File: config.mk
export PLATFORM = asap7
export DESIGN_NAME = mlp_train_engine
export DESIGN_NICKNAME = d
export VERILOG_FILES = /design/src/rtl/mlp_train_engine.sv
export SDC_FILE = /design/constraint.sdc
export NUM_CORES = 1
export LEC_CHECK = 0
export BUFFER_PORTS_ARGS = -buffer_cell BUFx4_ASAP7_75t_R
export CORE_MARGIN = 1
export CORE_UTILIZATION = 50
export CORNER = TC
export CTS_BUF_LIST = BUFx4_ASAP7_75t_R BUFx8_ASAP7_75t_R BUFx16f_ASAP7_75t_R
export DETAILED_ROUTE_END_ITERATION = 8
export PLACE_DENSITY = 0.71
export SYNTH_ARGS = -nofsm -noshare
export SYNTH_HDL_FRONTEND = slang
export SYNTH_SLANG_ARGS = --single-unit
export TNS_END_PERCENT = 30
File: constraint.sdc
# times in ps, capacitances in fF
create_clock -name clk_i -period 2220 [get_ports clk_i]
set_input_delay 555 -clock clk_i [delete_from_list [all_inputs] [get_ports clk_i]]
set_output_delay 555 -clock clk_i [all_outputs]
set_load 1 [all_outputs]
File: src/rtl/mlp_train_engine.sv
// Two-layer perceptron (ReLU hidden layer, linear output) on a single shared MAC,
// with an optional SGD update of the output-layer weights after each forward pass.
module mlp_train_engine #(
  parameter int N_IN     = 4,
  parameter int N_HID    = 2,
  parameter int X_W      = 4,
  parameter int W_W      = 8,
  parameter int H_W      = 10,
  parameter int Y_W      = 16,
  parameter int LR_SHIFT = 3
) (
  input  logic                  clk_i,
  input  logic                  rst_i,
  input  logic                  start_i,
  input  logic                  train_i,
  input  logic [N_IN*X_W-1:0]   x_i,
  input  logic [Y_W-1:0]        target_i,
  input  logic                  wr_en_i,
  input  logic [7:0]            wr_addr_i,
  input  logic [W_W-1:0]        wr_data_i,
  output logic                  busy_o,
  output logic                  done_o,
  output logic [Y_W-1:0]        y_o,
  output logic [Y_W-1:0]        err_o,
  output logic                  zero_err_o
);
  localparam int N_W   = N_HID * N_IN;
  localparam int ACC_H = X_W + W_W + $clog2(N_IN) + 1;
  localparam int ACC_O = H_W + W_W + $clog2(N_HID) + 1;
  localparam int ACC_U = Y_W + H_W + 2;
  localparam int ACC_A = (ACC_H > ACC_O) ? ACC_H : ACC_O;
  localparam int ACC_W = (ACC_A > ACC_U) ? ACC_A : ACC_U;
  localparam int K_W   = (N_IN > 1) ? $clog2(N_IN) : 1;
  localparam int J_W   = (N_HID > 1) ? $clog2(N_HID) : 1;
  localparam int I_W   = (N_W > 1) ? $clog2(N_W) : 1;

  localparam logic signed [ACC_W-1:0] Y_MAX = ACC_W'((2 ** (Y_W - 1)) - 1);
  localparam logic signed [ACC_W-1:0] Y_MIN = ACC_W'(-(2 ** (Y_W - 1)));
  localparam logic signed [ACC_W-1:0] W_MAX = ACC_W'((2 ** (W_W - 1)) - 1);
  localparam logic signed [ACC_W-1:0] W_MIN = ACC_W'(-(2 ** (W_W - 1)));
  localparam logic signed [ACC_W-1:0] H_MAX = ACC_W'((2 ** H_W) - 1);
  localparam logic signed [W_W-1:0]   W_ONE = W_W'(1);

  typedef enum logic [2:0] {ST_IDLE, ST_FWD_H, ST_FWD_O, ST_ERR, ST_UPD, ST_DONE} state_t;

  state_t                  state_r, next_state_s;
  logic signed [W_W-1:0]   w_r [N_W];
  logic signed [W_W-1:0]   v_r [N_HID];
  logic [H_W-1:0]          h_r [N_HID];
  logic [X_W-1:0]          x_r [N_IN];
  logic signed [Y_W-1:0]   tgt_r;
  logic                    train_r;
  logic [K_W-1:0]          k_r;
  logic [J_W-1:0]          j_r;
  logic [I_W-1:0]          idx_r;
  logic signed [ACC_W-1:0] acc_r;
  logic                    busy_r, done_r, zero_err_r;
  logic signed [Y_W-1:0]   y_r, err_r;

  logic                    last_k_s, last_j_s;
  logic signed [ACC_W-1:0] mac_a_s, mac_b_s, prod_s, sum_s, diff_s, upd_s;
  logic signed [Y_W-1:0]   y_sat_s, err_sat_s;
  logic signed [W_W-1:0]   v_new_s;
  logic [H_W-1:0]          h_new_s;

  function automatic logic signed [Y_W-1:0] sat_y(input logic signed [ACC_W-1:0] a);
    if (a > Y_MAX)      return Y_W'(Y_MAX);
    else if (a < Y_MIN) return Y_W'(Y_MIN);
    else                return Y_W'(a);
  endfunction

  function automatic logic signed [W_W-1:0] sat_w(input logic signed [ACC_W-1:0] a);
    if (a > W_MAX)      return W_W'(W_MAX);
    else if (a < W_MIN) return W_W'(W_MIN);
    else                return W_W'(a);
  endfunction

  function automatic logic [H_W-1:0] relu_sat(input logic signed [ACC_W-1:0] a);
    if (a[ACC_W-1])     return {H_W{1'b0}};
    else if (a > H_MAX) return {H_W{1'b1}};
    else                return H_W'(a);
  endfunction

  assign last_k_s = (k_r == K_W'(N_IN - 1));
  assign last_j_s = (j_r == J_W'(N_HID - 1));

  // Next-state selection for the pass sequencer
  always_comb begin
    next_state_s = state_r;
    case (state_r)
      ST_IDLE:  if (start_i) next_state_s = ST_FWD_H; else next_state_s = ST_IDLE;
      ST_FWD_H: if (last_k_s && last_j_s) next_state_s = ST_FWD_O; else next_state_s = ST_FWD_H;
      ST_FWD_O: if (last_j_s) next_state_s = ST_ERR; else next_state_s = ST_FWD_O;
      ST_ERR:   if (train_r) next_state_s = ST_UPD; else next_state_s = ST_DONE;
      ST_UPD:   if (last_j_s) next_state_s = ST_DONE; else next_state_s = ST_UPD;
      ST_DONE:  next_state_s = ST_IDLE;
      default:  next_state_s = ST_IDLE;
    endcase
  end

  // Shared MAC operand steering; UPD reuses the multiplier for err*h
  always_comb begin
    mac_a_s = {ACC_W{1'b0}};
    mac_b_s = {ACC_W{1'b0}};
    case (state_r)
      ST_FWD_H: begin
        mac_a_s = ACC_W'(signed'({1'b0, x_r[k_r]}));
        mac_b_s = ACC_W'(w_r[idx_r]);
      end
      ST_FWD_O: begin
        mac_a_s = ACC_W'(signed'({1'b0, h_r[j_r]}));
        mac_b_s = ACC_W'(v_r[j_r]);
      end
      ST_UPD: begin
        mac_a_s = ACC_W'(err_r);
        mac_b_s = ACC_W'(signed'({1'b0, h_r[j_r]}));
      end
      default: begin
        mac_a_s = {ACC_W{1'b0}};
        mac_b_s = {ACC_W{1'b0}};
      end
    endcase
    prod_s    = mac_a_s * mac_b_s;
    sum_s     = acc_r + prod_s;
    h_new_s   = relu_sat(sum_s);
    y_sat_s   = sat_y(acc_r);
    diff_s    = ACC_W'(tgt_r) - ACC_W'(y_sat_s);
    err_sat_s = sat_y(diff_s);
    upd_s     = (prod_s >>> LR_SHIFT) + ACC_W'(v_r[j_r]);
    v_new_s   = sat_w(upd_s);
  end

  // State register
  always_ff @(posedge clk_i) begin
    if (rst_i) state_r <= ST_IDLE;
    else       state_r <= next_state_s;
  end

  // Sample latch, loop counters, accumulator and hidden activations
  always_ff @(posedge clk_i) begin
    if (rst_i) begin
      for (int i = 0; i < N_IN; i++) x_r[i] <= {X_W{1'b0}};
      for (int i = 0; i < N_HID; i++) h_r[i] <= {H_W{1'b0}};
      tgt_r   <= {Y_W{1'b0}};
      train_r <= 1'b0;
      k_r     <= {K_W{1'b0}};
      j_r     <= {J_W{1'b0}};
      idx_r   <= {I_W{1'b0}};
      acc_r   <= {ACC_W{1'b0}};
    end else begin
      case (state_r)
        ST_IDLE: begin
          if (start_i) begin
            for (int i = 0; i < N_IN; i++) x_r[i] <= x_i[i*X_W +: X_W];
            tgt_r   <= target_i;
            train_r <= train_i;
          end
          k_r   <= {K_W{1'b0}};
          j_r   <= {J_W{1'b0}};
          idx_r <= {I_W{1'b0}};
          acc_r <= {ACC_W{1'b0}};
        end
        ST_FWD_H: begin
          idx_r <= idx_r + I_W'(1);
          if (last_k_s) begin
            h_r[j_r] <= h_new_s;
            acc_r    <= {ACC_W{1'b0}};
            k_r      <= {K_W{1'b0}};
            j_r      <= last_j_s ? {J_W{1'b0}} : j_r + J_W'(1);
          end else begin
            acc_r <= sum_s;
            k_r   <= k_r + K_W'(1);
          end
        end
        ST_FWD_O: begin
          acc_r <= sum_s;
          j_r   <= last_j_s ? {J_W{1'b0}} : j_r + J_W'(1);
        end
        ST_UPD:  j_r <= last_j_s ? {J_W{1'b0}} : j_r + J_W'(1);
        default: j_r <= j_r;
      endcase
    end
  end

  // Weight store: IDLE-only host writes, output-layer update during UPD
  always_ff @(posedge clk_i) begin
    if (rst_i) begin
      for (int i = 0; i < N_W; i++) w_r[i] <= W_ONE;
      for (int i = 0; i < N_HID; i++) v_r[i] <= W_ONE;
    end else if (state_r == ST_UPD) begin
      v_r[j_r] <= v_new_s;
    end else if (wr_en_i && (state_r == ST_IDLE)) begin
      if (wr_addr_i < 8'(N_W))
        w_r[wr_addr_i[I_W-1:0]] <= wr_data_i;
      else if (wr_addr_i < 8'(N_W + N_HID))
        v_r[J_W'(wr_addr_i - 8'(N_W))] <= wr_data_i;
    end
  end

  // Registered status and result outputs
  always_ff @(posedge clk_i) begin
    if (rst_i) begin
      busy_r     <= 1'b0;
      done_r     <= 1'b0;
      y_r        <= {Y_W{1'b0}};
      err_r      <= {Y_W{1'b0}};
      zero_err_r <= 1'b0;
    end else begin
      busy_r <= (next_state_s != ST_IDLE);
      done_r <= (next_state_s == ST_DONE);
      if (state_r == ST_ERR) begin
        y_r        <= y_sat_s;
        err_r      <= err_sat_s;
        zero_err_r <= (err_sat_s == {Y_W{1'b0}});
      end
    end
  end

  assign busy_o     = busy_r;
  assign done_o     = done_r;
  assign y_o        = y_r;
  assign err_o      = err_r;
  assign zero_err_o = zero_err_r;
endmodule

Word-level counts from Yosys, hierarchy flattened
Memories as Yosys holds them, arrays and structs flattened. A register that Yosys moved wholly into a read port is not among the register bits.
Index checks and enable logic that the tools add are counted.
{"block": "word_totals", "register_bits": 89, "ram_bits": 116, "inputBits": 53, "out_inout_bits": 35, "elab_cells": 131, "mem_count": 4}
{"memory": "w_r", "depth": 8, "width": 8, "read_ports": 1, "rd_ports_with_merged_regs": 1, "wr": 8, "line_no": "47", "text": "logic signed [W_W-1:0] w_r [N_W];"}
{"memory": "h_r", "depth": 2, "width": 10, "read_ports": 1, "rd_ports_with_merged_regs": 1, "wr": 2, "line_no": "49", "text": "logic [H_W-1:0] h_r [N_HID];"}
{"memory": "v_r", "depth": 2, "width": 8, "read_ports": 1, "rd_ports_with_merged_regs": 1, "wr": 2, "line_no": "48", "text": "logic signed [W_W-1:0] v_r [N_HID];"}
{"memory": "x_r", "depth": 4, "width": 4, "read_ports": 1, "rd_ports_with_merged_regs": 1, "wr": 4, "line_no": "50", "text": "logic [X_W-1:0] x_r [N_IN];"}
{"block": "classes", "n_addsub": 7, "n_mul": 1, "order_cmp": 9, "eq_ne": 7, "muxes": 72, "n_bitwise": 4, "n_reduce_logical": 15}
{"op": "one-hot mux 28 bit (3 select lines)", "n": 3}
{"op": "two-way mux 16 bit", "n": 4}
{"op": "two-way mux 1 bit", "n": 41}
{"op": "two-way mux 8 bit", "n": 5}
{"op": "two-way mux 10 bit", "n": 3}
{"op": "adder 28 bit", "n": 1}
{"op": "> comparator 28 x 11 -> 1 bit, second input constant", "n": 1}
{"op": "> comparator 28 x 16 -> 1 bit, second input constant", "n": 1}
{"op": "less-than comparator 28 x 16 -> 1 bit, second input constant", "n": 1}
{"op": "multiplier 28 x 28 -> 28 bit", "n": 1}
{"op": "two-way mux 28 bit", "n": 1}
{"op": "adder 25 x 8 -> 26 bit", "n": 1}
{"op": "> comparator 26 x 8 -> 1 bit, second input constant", "n": 1}
{"op": "less-than comparator 26 x 8 -> 1 bit, second input constant", "n": 1}
{"op": "OR reduction 8 bit", "n": 3}
{"op": "> comparator 17 x 16 -> 1 bit, second input constant", "n": 1}
{"op": "less-than comparator 17 x 16 -> 1 bit, second input constant", "n": 1}
{"op": "subtractor 16 x 16 -> 17 bit", "n": 1}
{"op": "zero test 16 bit", "n": 1}
{"op": "less-than comparator 8 x 4 -> 1 bit, second input constant", "n": 2}
{"op": "two-way mux 4 bit", "n": 4}
{"op": "one-hot mux 3 bit (5 select lines)", "n": 1}
{"op": "OR reduction 10 bit", "n": 1}
{"op": "two-way mux 3 bit", "n": 3}
{"op": "other kinds (20)", "n": 32}

Longest topological paths before layout
Gate-level depths: netlist of the first run.
{"block": "depth", "ltp_word": 9, "mapped_depth": 50, "mapped_depth_nobuf": 44}

Least setup slack after synthesis of the first run
No wires, ideal clock.
{"block": "synth_timing", "path_type": "register to register", "startpoint": "register (tool-made name)", "endpoint": "memory v_r[0][0]", "setup_ps": 6.8, "t_arrival_ps": 1598.7, "required_ps": 2213.2, "slack_ps": 614.5, "stages_incl_launch_ff": 44, "path_buffers": 5, "period_less_slack_ps": 1605.5, "cell_sequence": "DFFHQNx1 BUFx3 BUFx2 BUFx2 NAND2x1 OA211x2 OR3x1 AND3x1 AO221x1 BUFx2 BUFx2 AND2x2 FAx1 INVx1 FAx1 INVx1 AND3x1 NOR2x1 (+8 left out) OA211x2 AO32x1 AO21x1 FAx1 FAx1 MAJx2 INVx1 OA211x2 OA21x2 OR4x1 NAND3x1 XNOR2x2 OR4x1 OR4x1 OR5x1 OR4x1 AO21x2 OA211x2"}
{"element": "end, declared", "line_no": "48"}

==> out/metrics.cfg, run 1 <==
[run_status]
status=complete, no violations

[synth]
yosysUniqueCellTypes=47
synth_ff_type=DFFHQNx1
synth_comb_area_leader=simple AND/OR/NAND/NOR gates
synth_top_cell_area_share_pct=17.7
synth_fp_nets=3210
synth-compound-area-share_pct=20.4
ys_ff_latch=211
ys_seq_area_share_pct=17.7
synthArstFlopShare_pct=0
synth_area_per_cell_sq_um=0.118
synth.area.top_cells=DFFHQNx1 18%, FAx1 12%, XNOR2x2 9.7%
synth_warnings=1
synth-xor-area-share_pct=13.3
yosys.area_share.simple_pct=24.3
synth_top_area_cell=DFFHQNx1
synth_area_sq_um=348
netlist_instances=2956
synthAdderAreaFrac_pct=14.6

[routing]
dr.pass1.iters=4
routed_wirelength_mm=7.80
ant_nets=0
wire_per_inst_um=2.46
drc=0
drt_iter0_drc=681
viasPerCell=7.89
vias=24953

[setup_path]
startpoint_type=flip-flop
cp.depth=38
worstPathRequired_ps=2285
worstRegToRegCells=38
crit_fanout=21
worstSetupEndpointType=flip-flop
critPathTopFamily=compound AO/OA/AOI/OAI gates
crit_buf_inv=5
r2r_slack_ps=463
arrival_ps=1823
slowest_stage=FAx1
cpPeakStageDelay_ps=132
worstSetupPathType=flip-flop to flip-flop

[sta]
timing.setup.tns_ps=0
skew_ps=8.16
min_period_over_period_pct=79.2
slew_headroom_pct=24.8
hold_slack_ps=63.8
drv_slew=0
fmax_mhz=569
setup_violations=0
worst_pin_slew_ps=241
period_needed_ps=1757
hold_violations=0
rsz0062_at_grt=no

[layout]
n_antenna_cell=0
postLayoutCellArea_sq_um=358
final_cell_mix=503 x INVx1, 279 x AND2x2, 211 x DFFHQNx1, 210 x XNOR2x2, 201 x FAx1
layout.nets=3167
layout_commonest_cell=INVx1
drive_gt1_share_pct=35.1
fin_cells=3163
syn2layout_area_growth_pct=2.97

[place]
post-dp-hpwl_mm=6.38
gp_congestion=0.626
dpl_cell_area_sq_um=353
dp.cells=3141
port_buffers=87

[power_and_ir_drop]
ir_drop_uv=574
leakage_nw=386
power.density_nw_per_um2=765

[die]
io_pins=88
design.core.area_sq_um=689
die_area_sq_um=805
start_util_pct=50.5
die_w_um=28.4
row_count=97
die_y_um=28.4

[grt]
grt_util_all_layers_pct=11.6
grt-ovfl-total=0
grt_pass1_vias=23280
grt_first_pass_wirelength_mm=12.1
grt_max_degree=90

[cts]
ctsHoldBuffers=0
htreeDepth=1
clock_latency_ps=84
cts_tree=done
cts_setup_buffers=0
clock_path_buffers=3
path_clk_slew_ps=18
clock-sinks=211
ctsResizeCount=0
clock-root-buffer=BUFx8
cts_buffers=13

[worst_hold_path]
holdCritPathClass=flip-flop to flip-flop
min_path_cells=2
min_from=x_r[0][0]

[flow_run]
maxCapViolCount=0

power breakdown:
part	internal (mW)	switching, mW
logic	0.0336	0.0378
registers	0.116	0.00263
clock network	0.0425	0.0413
total	0.192	0.0817
path summary, 6_finish.rpt:
kind / end
hold / removal: x_r[0][0]
hold reg to reg: x_r[0][0]
setup / recovery: h_r[0][3]
setup reg to reg: h_r[0][3]
metrics by stage:
stage	setup WS, ps	utilization (%)	total power, mW
after floorplan	614	-	0.185
after global placement	518	51.2	0.192
after detailed placement	482	51.2	0.193
after CTS	478	52.0	0.274
after global routing	414	52.0	0.280
final	463	52.0	0.274
registers in the layout, indices dropped and copies added (netlist names), 2 cells and up, named ones only:
register,cells
tgt_r,16
y_o,16
h_r,20
err_o,16
idx_r,3
w_r,64
acc_r,28
state_r,3
x_r,16
v_r,16
k_r,2
worst min-delay path, cell delays in order (launching register included):
cell and delay [ps]:
DFFHQNx1 49, INVx1 10, AO22x1 19
kinds of logic after synthesis:
| logic type | after synthesis |
|---|---|
| fa+ha+maj | 276 |
| compound gates | 595 |
| buf+inv | 659 |
| simple gates | 928 |
| xor+xnor | 287 |
| flops | 211 |
layer usage:
layer / GRT usage, % / vias up / routed length, um
M3: 23.9 / 1658 / 3850
M4: 2.89 / 120 / 950
M7: 0 / - / 4
M5: 1.90 / 4 / 179
M6: 0 / 4 / 0
M1: - / 9190 / -
M2: 27.4 / 13977 / 2810
cell type report:
| class | count | area (sq um) |
|---|---|---|
| multi-input combinational | 2086 | 252 |
| sequential | 211 | 61.5 |
| fill | 3513 | 331 |
| clock buffer | 16 | 4.33 |
| inverter | 506 | 22.2 |
| clock inverter | 6 | 0.744 |
| timing repair buffer | 95 | 9.70 |
| tap | 243 | 7.09 |
cell usage after synthesis, types with 74 or more instances:
| library cell | count |
|---|---|
| INVx1 | 503 |
| AND2x2 | 279 |
| DFFHQNx1 | 211 |
| XNOR2x2 | 210 |
| FAx1 | 201 |
| NAND2x1 | 161 |
| OR3x1 | 152 |
| AO21x1 | 143 |
| BUFx2 | 142 |
| AND3x1 | 83 |
| NOR2x1 | 82 |
| OA211x2 | 80 |
| OA21x2 | 79 |
| MAJx2 | 75 |
| XOR2x2 | 74 |
(Power assumes the default switching activity.)
==> inputs of run 2 (changes only) <==
==> constraint.sdc (replaced) <==
# times in ps, capacitances in fF
create_clock -name clk_i -period 1630 [get_ports clk_i]
set_input_delay 407.5 -clock clk_i [delete_from_list [all_inputs] [get_ports clk_i]]
set_output_delay 407.5 -clock clk_i [all_outputs]
set_load 1 [all_outputs]
==> run 2 against run 1 <==
  * Via count is 1.1% higher
  * Global-route usage is 0.18 points higher
  * Wire length is 2.0% higher
  * Flip-flop and latch count stayed put
  * Sequential power is 36% higher
  * Die area stayed put
  * Register-to-register slack worse by 420 ps
  * Worst hold slack worse by 0.40 ps
  * Clock power is 32% higher
  * Design area is 1.0% higher
==> out/metrics.cfg, run 2 (synthesized netlist as in run 1, its figures left out) <==
[sta]
slew_headroom_pct=26.0
fmax_mhz=631
worst_pin_slew_ps=237
hold_slack_ps=63.4
min_period_over_period_pct=97.2
rsz0062_at_grt=no
hold_violations=0
period_needed_ps=1584
drv_slew=0
setup_violations=0
skew_ps=8.70
timing.setup.tns_ps=0
layout_setup_ws_ps=46.0

[layout]
n_antenna_cell=0
top_register=w_r
ff_latch_area_sq_um=61.6
syn2layout_area_growth_pct=4.03
final_cell_mix=502 x INVx1, 279 x AND2x2, 210 x XNOR2x2, 208 x DFFHQNx1, 201 x FAx1
drive_gt1_share_pct=36.2
fillCellCount=3589
largest_reg_flops=64
postLayoutCoreUtil_pct=52.5
reg.largest.list=w_r: 64 flops, acc_r: 28 flops, h_r: 20 flops
layout.nets=3211
layout_commonest_cell=INVx1
multi_input_area_sq_um=252

[routing]
vias=25224
routed_wirelength_mm=7.95
drc=0
dr.pass1.iters=6
viasPerCell=7.87
ant_nets=0
wire_per_inst_um=2.48
drt_iter0_drc=582

[die]
row_count=97
design.core.area_sq_um=689
io_pins=88
start_util_pct=50.5
die_area_sq_um=805
die_y_um=28.4
die_w_um=28.4

[worst_hold_path]
holdCritPathClass=flip-flop to flip-flop
min_path_cells=2

[setup_path]
slowest_stage=FAx1
worstSetupPathType=flip-flop to flip-flop
crit_path_frequent_cell=FAx1
arrival_ps=1650
cpPeakStageDelay_ps=147
worstRegToRegCells=31
crit_fanout=32
worstSetupEndpointType=flip-flop
startpoint_type=flip-flop
r2r_slack_ps=46
worstPathRequired_ps=1696

[cts]
clock-root-buffer=BUFx8
cts_tree=done
clock_path_buffers=3
clock_latency_ps=84
ctsHoldBuffers=0
path_clk_slew_ps=18
htreeDepth=1
clock-sinks=211
cts_buffers=13

[power_and_ir_drop]
leakage_nw=394
finalPower_mw=0.371
power.density_nw_per_um2=1030
ir_drop_uv=1100

[grt]
grt_max_degree=84
grt_first_pass_wirelength_mm=12.3
grt_util_all_layers_pct=11.7
top_usage_layer=M2
grt_pass1_vias=22904
gr-usage-m2_pct=28.0
grt-ovfl-total=0
global_route.usage.m3_pct=24.5
m4_usage_pct=2.84

[place]
post-dp-hpwl_mm=6.51
gp_congestion=0.622
place_ws_ps=16.0
port_buffers=87

[run_status]
status=complete, no violations

[flow_run]
maxCapViolCount=0

## run 2: cell types whose count changed in the layout (fill, tap and decap cells not counted), sizes merged
| cell | change |
|---|---|
| BUF | +44 |
## run 2: path summary, 6_finish.rpt
check / from / to
max reg2reg: flip-flop / h_r[1][3]
min reg2reg: x_r[2][0] / x_r[2][0]
max: flip-flop / h_r[1][3]
min: x_r[2][0] / x_r[2][0]
## run 2: what timing repair did
| item | 4_1_cts | 5_1_grt |
|---|---|---|
| setup buffers | 0 | 13 |
| gates resized for setup | 0 | 5 |
| endpoints found under the setup margin | 0 | 36 |
## run 2: critical path: cells and delay by family, from the launching register on
kind            cells  cell delay [ps]
compound gates      6              221
xor+xnor            3              157
fa+ha+maj           7              448
buf+inv             4              109
flops               1               82
simple gates       11              496
## run 2: stage by stage
stage / cell area [sq um] / cells
finish: 362 / 3207
global route: 362 / 3207
CTS: 360 / 3194
detailed placement: 356 / 3172
global placement: 356 / 3172
floorplan: 348 / 2956
## run 2: cell type report
type | count | area share [%]
Inverter | 506 | 6.14
Clock inverter | 6 | 0.230
Sequential cell | 211 | 17.0
Multi-Input combinational cell | 2086 | 69.8
Clock buffer | 16 | 1.12
Tap cell | 243 | 1.96
Timing Repair Buffer | 139 | 3.75
## run 2: where the power goes
| group | internal (mW) | leakage, nW | switching [mW] | total (mW) |
|---|---|---|---|---|
| Combinational | 0.0465 | 341 | 0.0530 | 0.0999 |
| Clock | 0.0541 | 6.97 | 0.0570 | 0.111 |
| Sequential | 0.157 | 46.4 | 0.00267 | 0.160 |
| Total | 0.258 | 394 | 0.113 | 0.371 |
## run 2: routing by layer
layer  wire length, um  part of all wire, %
M2                2850                   36
M4                 981                   12
M5                 144                  1.8
M3                3970                   50
M6                   0                    0
M7                   4                0.050
==> inputs of run 3 (changes only) <==
--- a/config.mk
+++ b/config.mk
@@ -7,11 +7,11 @@
 export LEC_CHECK = 0
 export BUFFER_PORTS_ARGS = -buffer_cell BUFx4_ASAP7_75t_R
 export CORE_MARGIN = 1
-export CORE_UTILIZATION = 50
+export CORE_UTILIZATION = 55
 export CORNER = TC
 export CTS_BUF_LIST = BUFx4_ASAP7_75t_R BUFx8_ASAP7_75t_R BUFx16f_ASAP7_75t_R
 export DETAILED_ROUTE_END_ITERATION = 8
-export PLACE_DENSITY = 0.71
+export PLACE_DENSITY = 0.76
 export SYNTH_ARGS = -nofsm -noshare
 export SYNTH_HDL_FRONTEND = slang
 export SYNTH_SLANG_ARGS = --single-unit
==> run 3 against run 2 <==
  * Worst hold slack improved by 0.15 ps
  * Via count increased by 1.1%
  * Combinational power is essentially flat
  * Highest routed layer is now M6
  * Clock power about the same
  * Wire length about the same
  * Global-route usage is 1.1 points higher
  * Utilization grew 5.2 points
  * Sequential share of layout area up 0.070 points
  * Register-to-register slack improved by 11 ps
  * Sequential power barely moved
  * First-iteration DRC count up 6.4%
  * Setup slack gained 11 ps
==> out/metrics.cfg, run 3 (synthesized netlist as in run 1, its figures left out) <==
[grt]
grt_first_pass_wirelength_mm=12.3
grt_max_degree=72
grt_pass1_vias=23157
grt_util_all_layers_pct=12.8
grt-ovfl-total=0

[setup_path]
cpPeakStageDelay_ps=92
r2r_slack_ps=57
arrival_ps=1647
slowest_stage=FAx1
worstSetupEndpointType=flip-flop
startpoint_type=flip-flop
crit_fanout=13
r2r_start=state_r[1]
critPathTopFamily=simple AND/OR/NAND/NOR gates
crit_path_frequent_cell=FAx1
worstPathRequired_ps=1704
worstSetupPathType=flip-flop to flip-flop
worstRegToRegCells=38
timing.rr.end=v_r[1][6]
crit_buf_inv=7

[worst_hold_path]
holdCritPathClass=flip-flop to flip-flop
min_path_cells=2
min_to=w_r[5][7]
min_from=w_r[5][7]

[routing]
routed_wirelength_mm=7.96
drt_iter0_drc=619
dr.pass1.iters=6
viasPerCell=8.02
wire_per_inst_um=2.50
wl_m3_mm=3.98
wl_m2_mm=2.80
vias=25503
route.m4.wl_mm=1.02
ant_nets=0
drc=0

[sta]
slew_headroom_pct=19.1
worst_pin_slew_ps=259
layout_setup_ws_ps=57.3
fmax_mhz=636
hold_slack_ps=63.5
rsz0062_at_grt=no
setup_violations=0
min_period_over_period_pct=96.5
drv_slew=0
period_needed_ps=1573
hold_violations=0
timing.setup.tns_ps=0
skew_ps=8.97

[layout]
largest_reg_flops=64
syn2layout_area_growth_pct=3.54
postLayoutCoreUtil_pct=57.7
drive_gt1_share_pct=35.8
layout_commonest_cell=INVx1
reg.largest.list=w_r: 64 flops, acc_r: 28 flops, h_r: 20 flops
fin_cells=3179
layout.nets=3197
final_cell_mix=502 x INVx1, 279 x AND2x2, 211 x DFFHQNx1, 210 x XNOR2x2, 201 x FAx1
n_antenna_cell=0
postLayoutCellArea_sq_um=360
top_register=w_r

[die]
die_w_um=27.1
io_pins=88
die_area_sq_um=737
die_y_um=27.1
row_count=92
design.core.area_sq_um=624
start_util_pct=55.7

[power_and_ir_drop]
ir_drop_uv=732
switching_share_pct=29.8
p_switching_mw=0.110
power.density_nw_per_um2=1030
finalPower_mw=0.369
leakage_nw=391
power.internal_mw=0.259
p_comb_share_pct=27.0
clkPwrFrac_pct=29.7
p_seq_share_pct=43.3

[place]
dpl_cell_area_sq_um=355
post-dp-hpwl_mm=6.53
port_buffers=87
place_ws_ps=40.3
dp.cells=3157
gp_congestion=0.659

[cts]
clock-root-buffer=BUFx8
path_clk_slew_ps=16
cts_buffers=13
clock-sinks=211
cts_tree=done
htreeDepth=1
clock_latency_ps=85
clock_path_buffers=3

[run_status]
status=complete, no violations

[flow_run]
maxCapViolCount=0

run 3: cell count changes in the layout (fill, tap and decap cells not counted), sizes merged:
cell / before / now
BUF: 155 / 142
INV: 511 / 508
run 3: tightest hold or removal path, delay by kind of cell, from the launching register on:
kind / cells / cell delay, ps
simple gates: 1 / 18
compound gates: 1 / 7
flops: 1 / 52
run 3: cell type report:
class                           count  area [sq um]
Clock inverter                      3         0.525
Clock buffer                       17          4.21
Inverter                          506          22.2
Fill cell                        3167           264
Multi-Input combinational cell   2086           252
Timing Repair Buffer              125          12.3
Sequential cell                   211          61.5
Tap cell                          231          6.74
run 3: how the worst max path moves through the flow:
stage                     startpoint  slack, ps  cells past startpoint   endpoint
after global routing       flip-flop          2                     43  v_r[1][4]
after CTS                 state_r[2]         38                     41  h_r[0][3]
after detailed placement  state_r[2]         40                     41  h_r[0][1]
after global placement    state_r[2]         64                     40  h_r[0][2]
final                     state_r[1]         57                     38  v_r[1][6]
after floorplan            flip-flop         24                     43  v_r[0][0]
run 3: timing repair:
action	in CTS	in global routing
hold buffers	0	0
setup endpoints to repair	0	35
resized for setup	0	3
setup buffers	0	2
run 3: metal layers:
layer  track usage (%)  share of wire, %  vias up
M1                   -                 -     9243
M2                30.2                35    14238
M3                26.8                50     1863
M4                3.45                13      153
M5                1.72               1.9        6
M6                   0             0.088        0
M7                   0                 0        -
run 3: power by group through the flow:
stage,sequential (mW),clock (mW),combinational (mW)
after floorplan,0.165,0,0.0870
after global placement,0.165,0,0.0973
after detailed placement,0.165,0,0.0984
after CTS,0.160,0.110,0.0986
after global routing,0.160,0.114,0.103
final,0.160,0.110,0.0996
